`src/rtl/sdp_arb_pkg.sv`:
```
// Shared constants and helpers for the SDP round-robin arbiter.
package sdp_arb_pkg;

  localparam int unsigned MAX_NUM_REQ = 8;
  localparam int unsigned IDX_W       = $clog2(MAX_NUM_REQ);

  // A one-hot input ORs exactly one index into the result; all-zero yields 0.
  function automatic logic [IDX_W-1:0] onehot_to_idx(input logic [MAX_NUM_REQ-1:0] oh);
    logic [IDX_W-1:0] idx;
    idx = '0;
    for (int i = 0; i < MAX_NUM_REQ; i++) begin
      if (oh[i]) idx = idx | IDX_W'(i);
    end
    return idx;
  endfunction

endpackage

```
`src/rtl/rr_arbiter.sv`:
```
// Round-robin arbiter: grants the first request at or above the pointer,
// wrapping, and moves the pointer just past the winner.
module rr_arbiter
  import sdp_arb_pkg::*;
#(
  parameter int unsigned NUM_REQ = 4
) (
  input  logic               clk,
  input  logic               rst_n,
  input  logic [NUM_REQ-1:0] req_i,
  output logic [NUM_REQ-1:0] gnt_o,
  output logic [IDX_W-1:0]   gnt_idx_o,
  output logic               gnt_vld_o
);

  logic [IDX_W-1:0]   ptr_q, ptr_d;
  logic [NUM_REQ-1:0] mask, masked_req, pick;

  // Requests at or above the pointer win first; otherwise fall back to the
  // lowest request overall, which is the wrap-around case.
  assign mask       = ~((NUM_REQ'(1) << ptr_q) - NUM_REQ'(1));
  assign masked_req = req_i & mask;
  assign pick       = (|masked_req) ? masked_req : req_i;
  assign gnt_o      = pick & (~pick + NUM_REQ'(1));
  assign gnt_vld_o  = |req_i;
  assign gnt_idx_o  = onehot_to_idx(MAX_NUM_REQ'(gnt_o));

  // NOTE: every path through a combinational block assigns its outputs (here
  // via the default first), otherwise synthesis infers a latch.
  always_comb begin
    ptr_d = ptr_q;
    if (gnt_vld_o) begin
      ptr_d = (gnt_idx_o == IDX_W'(NUM_REQ - 1)) ? '0 : gnt_idx_o + IDX_W'(1);
    end
  end

  // NOTE: sequential state uses non-blocking assignments so every flop
  // samples pre-edge values regardless of block ordering.
  always_ff @(posedge clk or negedge rst_n) begin
    if (!rst_n) ptr_q <= '0;
    else        ptr_q <= ptr_d;
  end

endmodule

```
`src/rtl/sdp_rr_arbiter.sv`:
```
// Shares one simple-dual-port target between NUM_REQ requesters with separate
// round-robin arbitration for the write and read ports.
module sdp_rr_arbiter
  import sdp_arb_pkg::*;
#(
  parameter int unsigned NUM_REQ    = 4,
  parameter int unsigned ADDR_WIDTH = 8,
  parameter int unsigned DATA_WIDTH = 32,
  parameter int unsigned RD_LATENCY = 1
) (
  input  logic                          clk,
  input  logic                          rst_n,
  input  logic [NUM_REQ-1:0]            req_i,
  input  logic [NUM_REQ-1:0]            req_we_i,
  input  logic [NUM_REQ*ADDR_WIDTH-1:0] req_addr_i,
  input  logic [NUM_REQ*DATA_WIDTH-1:0] req_wd_i,
  output logic [NUM_REQ-1:0]            gnt_o,
  output logic [NUM_REQ-1:0]            rvalid_o,
  output logic [DATA_WIDTH-1:0]         rdata_o,
  output logic [ADDR_WIDTH-1:0]         wa,
  output logic                          we,
  output logic [DATA_WIDTH-1:0]         wd,
  output logic [ADDR_WIDTH-1:0]         ra,
  output logic                          re,
  input  logic [DATA_WIDTH-1:0]         rd
);

  logic [NUM_REQ-1:0] wr_gnt, rd_gnt;
  logic [IDX_W-1:0]   wr_idx, rd_idx;
  logic               wr_vld, rd_vld;

  logic [ADDR_WIDTH-1:0] wa_q, wa_d, ra_q, ra_d;
  logic [DATA_WIDTH-1:0] wd_q, wd_d;
  logic                  we_q, re_q;
  logic [IDX_W-1:0]      rd_idx_q, rd_idx_d;

  logic [RD_LATENCY-1:0]            pend_vld_q;
  logic [RD_LATENCY-1:0][IDX_W-1:0] pend_idx_q;

  rr_arbiter #(.NUM_REQ(NUM_REQ)) u_wr_arb (
    .clk       (clk),
    .rst_n     (rst_n),
    .req_i     (req_i & req_we_i),
    .gnt_o     (wr_gnt),
    .gnt_idx_o (wr_idx),
    .gnt_vld_o (wr_vld)
  );

  rr_arbiter #(.NUM_REQ(NUM_REQ)) u_rd_arb (
    .clk       (clk),
    .rst_n     (rst_n),
    .req_i     (req_i & ~req_we_i),
    .gnt_o     (rd_gnt),
    .gnt_idx_o (rd_idx),
    .gnt_vld_o (rd_vld)
  );

  assign gnt_o = wr_gnt | rd_gnt;

  // Address/data hold when their port is idle; only the enables drop.
  always_comb begin
    wa_d     = wa_q;
    wd_d     = wd_q;
    ra_d     = ra_q;
    rd_idx_d = rd_idx_q;
    for (int k = 0; k < NUM_REQ; k++) begin
      if (wr_vld && wr_idx == IDX_W'(k)) begin
        wa_d = req_addr_i[k*ADDR_WIDTH +: ADDR_WIDTH];
        wd_d = req_wd_i[k*DATA_WIDTH +: DATA_WIDTH];
      end
      if (rd_vld && rd_idx == IDX_W'(k)) begin
        ra_d     = req_addr_i[k*ADDR_WIDTH +: ADDR_WIDTH];
        rd_idx_d = rd_idx;
      end
    end
  end

  always_ff @(posedge clk or negedge rst_n) begin
    if (!rst_n) begin
      wa_q     <= '0;
      wd_q     <= '0;
      we_q     <= 1'b0;
      ra_q     <= '0;
      re_q     <= 1'b0;
      rd_idx_q <= '0;
    end else begin
      wa_q     <= wa_d;
      wd_q     <= wd_d;
      we_q     <= wr_vld;
      ra_q     <= ra_d;
      re_q     <= rd_vld;
      rd_idx_q <= rd_idx_d;
    end
  end

  // The pending pipeline starts at the registered re, so its last stage
  // lines up with rd arriving RD_LATENCY cycles later.
  // NOTE: this small register pipeline is reset (unlike a RAM array) so
  // reads in flight at reset never produce a stray rvalid_o afterwards.
  always_ff @(posedge clk or negedge rst_n) begin
    if (!rst_n) begin
      pend_vld_q <= '0;
      pend_idx_q <= '0;
    end else begin
      pend_vld_q[0] <= re_q;
      pend_idx_q[0] <= rd_idx_q;
      for (int i = 1; i < RD_LATENCY; i++) begin
        pend_vld_q[i] <= pend_vld_q[i-1];
        pend_idx_q[i] <= pend_idx_q[i-1];
      end
    end
  end

  always_comb begin
    rvalid_o = '0;
    rdata_o  = '0;
    if (pend_vld_q[RD_LATENCY-1]) begin
      rvalid_o = NUM_REQ'(1) << pend_idx_q[RD_LATENCY-1];
      rdata_o  = rd;
    end
  end

  assign wa = wa_q;
  assign wd = wd_q;
  assign we = we_q;
  assign ra = ra_q;
  assign re = re_q;

endmodule

```
`config.mk`:
```
export PLATFORM = asap7
export DESIGN_NAME = sdp_rr_arbiter
export DESIGN_NICKNAME = d
export VERILOG_FILES = /design/src/rtl/sdp_arb_pkg.sv /design/src/rtl/rr_arbiter.sv /design/src/rtl/sdp_rr_arbiter.sv
export SDC_FILE = /design/constraint.sdc
export NUM_CORES = 1
export LEC_CHECK = 0
export CAP_MARGIN = 20
export CORE_MARGIN = 2
export CORE_UTILIZATION = 55
export CORNER = TC
export CTS_BUF_LIST = BUFx8_ASAP7_75t_R
export CTS_CLUSTER_SIZE = 16
export DETAILED_ROUTE_END_ITERATION = 10
export DONT_BUFFER_PORTS = 1
export PLACE_DENSITY = 0.73
export SLEW_MARGIN = 20
export SYNTH_ARGS = -nofsm -noshare
export SYNTH_HDL_FRONTEND = slang
export SYNTH_SLANG_ARGS = --single-unit
```
`constraint.sdc`:
```
# times in ps, capacitances in fF
create_clock -name clk -period 375 [get_ports clk]
set_input_delay 37.5 -clock clk [delete_from_list [all_inputs] [get_ports clk]]
set_output_delay 37.5 -clock clk [all_outputs]
set_load 0.5 [all_outputs]
```
==> flow_metrics.env <==
export IMPL_synth_cell_type_count=30
export IMPL_synth_common_cells="AO21x1, INVx1, AND2x2, DFFASRHQNx1, AO221x1"
export IMPL_setup_violations=0
export IMPL_dp_cells=672
export IMPL_synth_area_um2=68.9
export IMPL_multiInputGateArea_um2=39.0
export IMPL_cts_root_buffer="BUFx8"
export IMPL_grt_max_degree=60
export IMPL_drt_wl_total_um=2300
export IMPL_num_rows=40
export IMPL_insertion_delay_ps=54
export IMPL_r2r_start="u_wr_arb.ptr_q[1]"
export IMPL_worst_slack_ps=12.8
export IMPL_vias_per_cell=8.69
export IMPL_slowest_stage="DFFASRHQNx1"
export IMPL_crit_path_end_kind="output port"
export IMPL_final_area_um2=74.9
export IMPL_cts_tree="done"
export IMPL_fillers=684
export IMPL_cp_num_buf_inv=2
export IMPL_relSlewSlack_pct=39.5
export IMPL_critical_path_top_delay_family="flip-flops"
export IMPL_worst_setup_path_type="reg -> out"
export IMPL_cp_common_cell="AO21x1"
export IMPL_first_global_vias=5469
export IMPL_rsz0062_at_grt="no"
export IMPL_fin_skew_ps=3.22
export IMPL_wl_m3_um=889
export IMPL_track_usage_pct=11.3
export IMPL_path_cells="BUFx3 > AO21x1 > AO21x1 > AND2x4 > INVx1 > AO21x1"
export IMPL_status="finished clean"
export IMPL_finalMaxSlewViolations=0
export IMPL_dieArea_um2=231
export IMPL_die_w_um=15.2
export IMPL_cts_path_max_buffers=2
export IMPL_irDropWorstVdd_uv=5100
export IMPL_core_area_um2=120
export IMPL_wl_per_cell_um=3.27
export IMPL_dpl_hpwl_um=1780
export IMPL_final_setup_tns_ps=0
export IMPL_synth_async_reset_ratio_pct=100
export IMPL_power_leakage_uw=0.0485
export IMPL_hold_path_class="in -> reg"
export IMPL_ys_flop_type="DFFASRHQNx1"
export IMPL_m4_length_um=466
export IMPL_final_cell_count_no_fill=704
export IMPL_clkSinkCount=59
export IMPL_clk_pin_slew_ps=15
export IMPL_cp_required_ps=338
export IMPL_gp_congestion=0.595
export IMPL_yosysTopAreaCellShare_pct=32.4
export IMPL_worstSetupStartpointType="flop"
export IMPL_fmax_ghz=2.76
export IMPL_worstMarginPinSlew_ps=193
export IMPL_arrival_ps=325
export IMPL_crit_path_max_fanout=37
export IMPL_critPathLaunch="u_wr_arb.ptr_q[1]"
export IMPL_synth_cells=566
export IMPL_hp_start="req_i[1]"
export IMPL_fin_crit_ps=362
export IMPL_place_ws_ps=28.7
export IMPL_synthesis_area_per_instance_um2=0.122
export IMPL_ys_seq_area_share_pct=32.4
export IMPL_drt_antenna_violating_nets=0
export IMPL_wl_m2_um=648
export IMPL_yosysWarnings=1
export IMPL_postPlaceCellArea_um2=71.2
export IMPL_synth_area_top_cells="DFFASRHQNx1, AO21x1, AO221x1, AND2x2, AO32x1"
export IMPL_htreeDepth=3
export IMPL_yosysMostFrequentCell="AO21x1"
export IMPL_final_seq_area_um2=22.4
export IMPL_start_util_pct=57.4
export IMPL_nNetsFinal=821
export IMPL_grt_first_pass_wirelength_um=3250
export IMPL_grt_ovfl_total=0
export IMPL_powerDensity_nw_per_um2=8340
export IMPL_cts_buffers=9
export IMPL_die_h_um=15.2
export IMPL_syn_to_final_growth_pct=8.59
export IMPL_drtIter0Drc=262
export IMPL_drc=0
export IMPL_max_stage_delay_ps=78
export IMPL_drive_gt1_share_pct=28.5
export IMPL_vias=6121
export IMPL_io_pins=292
export IMPL_diodes=0
export IMPL_dr_pass1_iters=4
export IMPL_portBuffers=0
export IMPL_yosys_area_top_type="DFFASRHQNx1"
export IMPL_synth_seq_cells=59
export IMPL_hold_viol_final=0
export IMPL_cap_violations=0
export IMPL_period_share_pct=96.6
-- path summary, 6_finish.rpt --
check	end	slack, ps	cells after the start
min reg2reg	pend_idx_q[0]	50	1
min in group asynchronous	wd[22]	6	2
max	gnt_o[3]	13	6
min	rd_idx_q[1]	3	2
max reg2reg	wd[27]	26	7
max in group asynchronous	rd_idx_q[0]	331	2
-- area by class of cell --
cell class	instances	share of cell area, %
clock buffer	12	2.80
clock inverter	4	0.370
inverter	86	5.04
timing repair buffer	29	3.25
tie	59	3.45
tap	80	3.12
multi-input combinational	375	52.1
sequential	59	29.9
-- through the flow --
| stage | hold slack [ps] | total power, uW | utilization (%) |
|---|---|---|---|
| after global placement | 18.1 | 429 | 59.3 |
| after CTS | 3.49 | 624 | 62.2 |
| after detailed placement | 18.3 | 433 | 59.3 |
| final | 3.30 | 624 | 62.3 |
| after global routing | 2.25 | 645 | 62.3 |
| after floorplan | 16.3 | 411 | - |
-- layout by cell type (no fill, tap or decap), types with 3 or more instances in the layout --
| master | n |
|---|---|
| AO222x2 | 4 |
| AOI22x1 | 9 |
| INVx1 | 85 |
| TIEHIx1 | 59 |
| BUFx8 | 13 |
| AO21x1 | 92 |
| BUFx2 | 13 |
| AND2x2 | 74 |
| AND3x1 | 9 |
| OR2x2 | 36 |
| DFFASRHQNx1 | 59 |
| AO22x1 | 3 |
| AO32x1 | 41 |
| OR3x1 | 4 |
| AO221x1 | 47 |
| AOI21x1 | 10 |
| NAND2x1 | 22 |
| OA211x2 | 10 |
| INVx2 | 3 |
| BUFx3 | 15 |
-- logic make-up (layout without fill, tap and decap cells) --
kind of cell / count (synthesis) / after routing / synth area share [%]
other cells: 1 / 59 / 0.0634
buf+inv: 131 / 131 / 10.9
simple gates: 154 / 154 / 20.1
flops: 59 / 59 / 32.4
compound gates: 221 / 221 / 36.5
-- power by group --
group / switching, uW / internal (uW)
Combinational: 112 / 103
Sequential: 17.7 / 204
Clock: 75.5 / 111
-- worst register-to-register path, stage by stage (launching register included) --
cell	delay, ps
DFFASRHQNx1	76
BUFx3	29
INVx1	8
OA21x2	20
AO21x2	49
NAND2x2	66
OR2x2	57
AO32x1	24
-- per-layer routing --
metal	global-route usage, %	share of wire, %
M2	21.5	28
M3	19.3	39
M4	7.92	20
M5	7.99	13
M6	0	0
M7	0	0
-- flip-flops by register name, summed over array words and instances, names as in the netlist --
| name | count |
|---|---|
| u_rd_arb.ptr_q | 2 |
| u_wr_arb.ptr_q | 2 |
| rd_idx_q | 2 |
| we | 1 |
| pend_idx_q | 2 |
| re | 1 |
| pend_vld_q | 1 |
| ra | 8 |
| wd | 32 |
| wa | 8 |
-- what timing repair did --
item	CTS	global route
endpoints found under the setup margin	0	1
hold buffers	14	0
setup buffers	0	2
endpoints found under the hold margin	71	0
No activity file was read; power rests on OpenSTA's default activity.
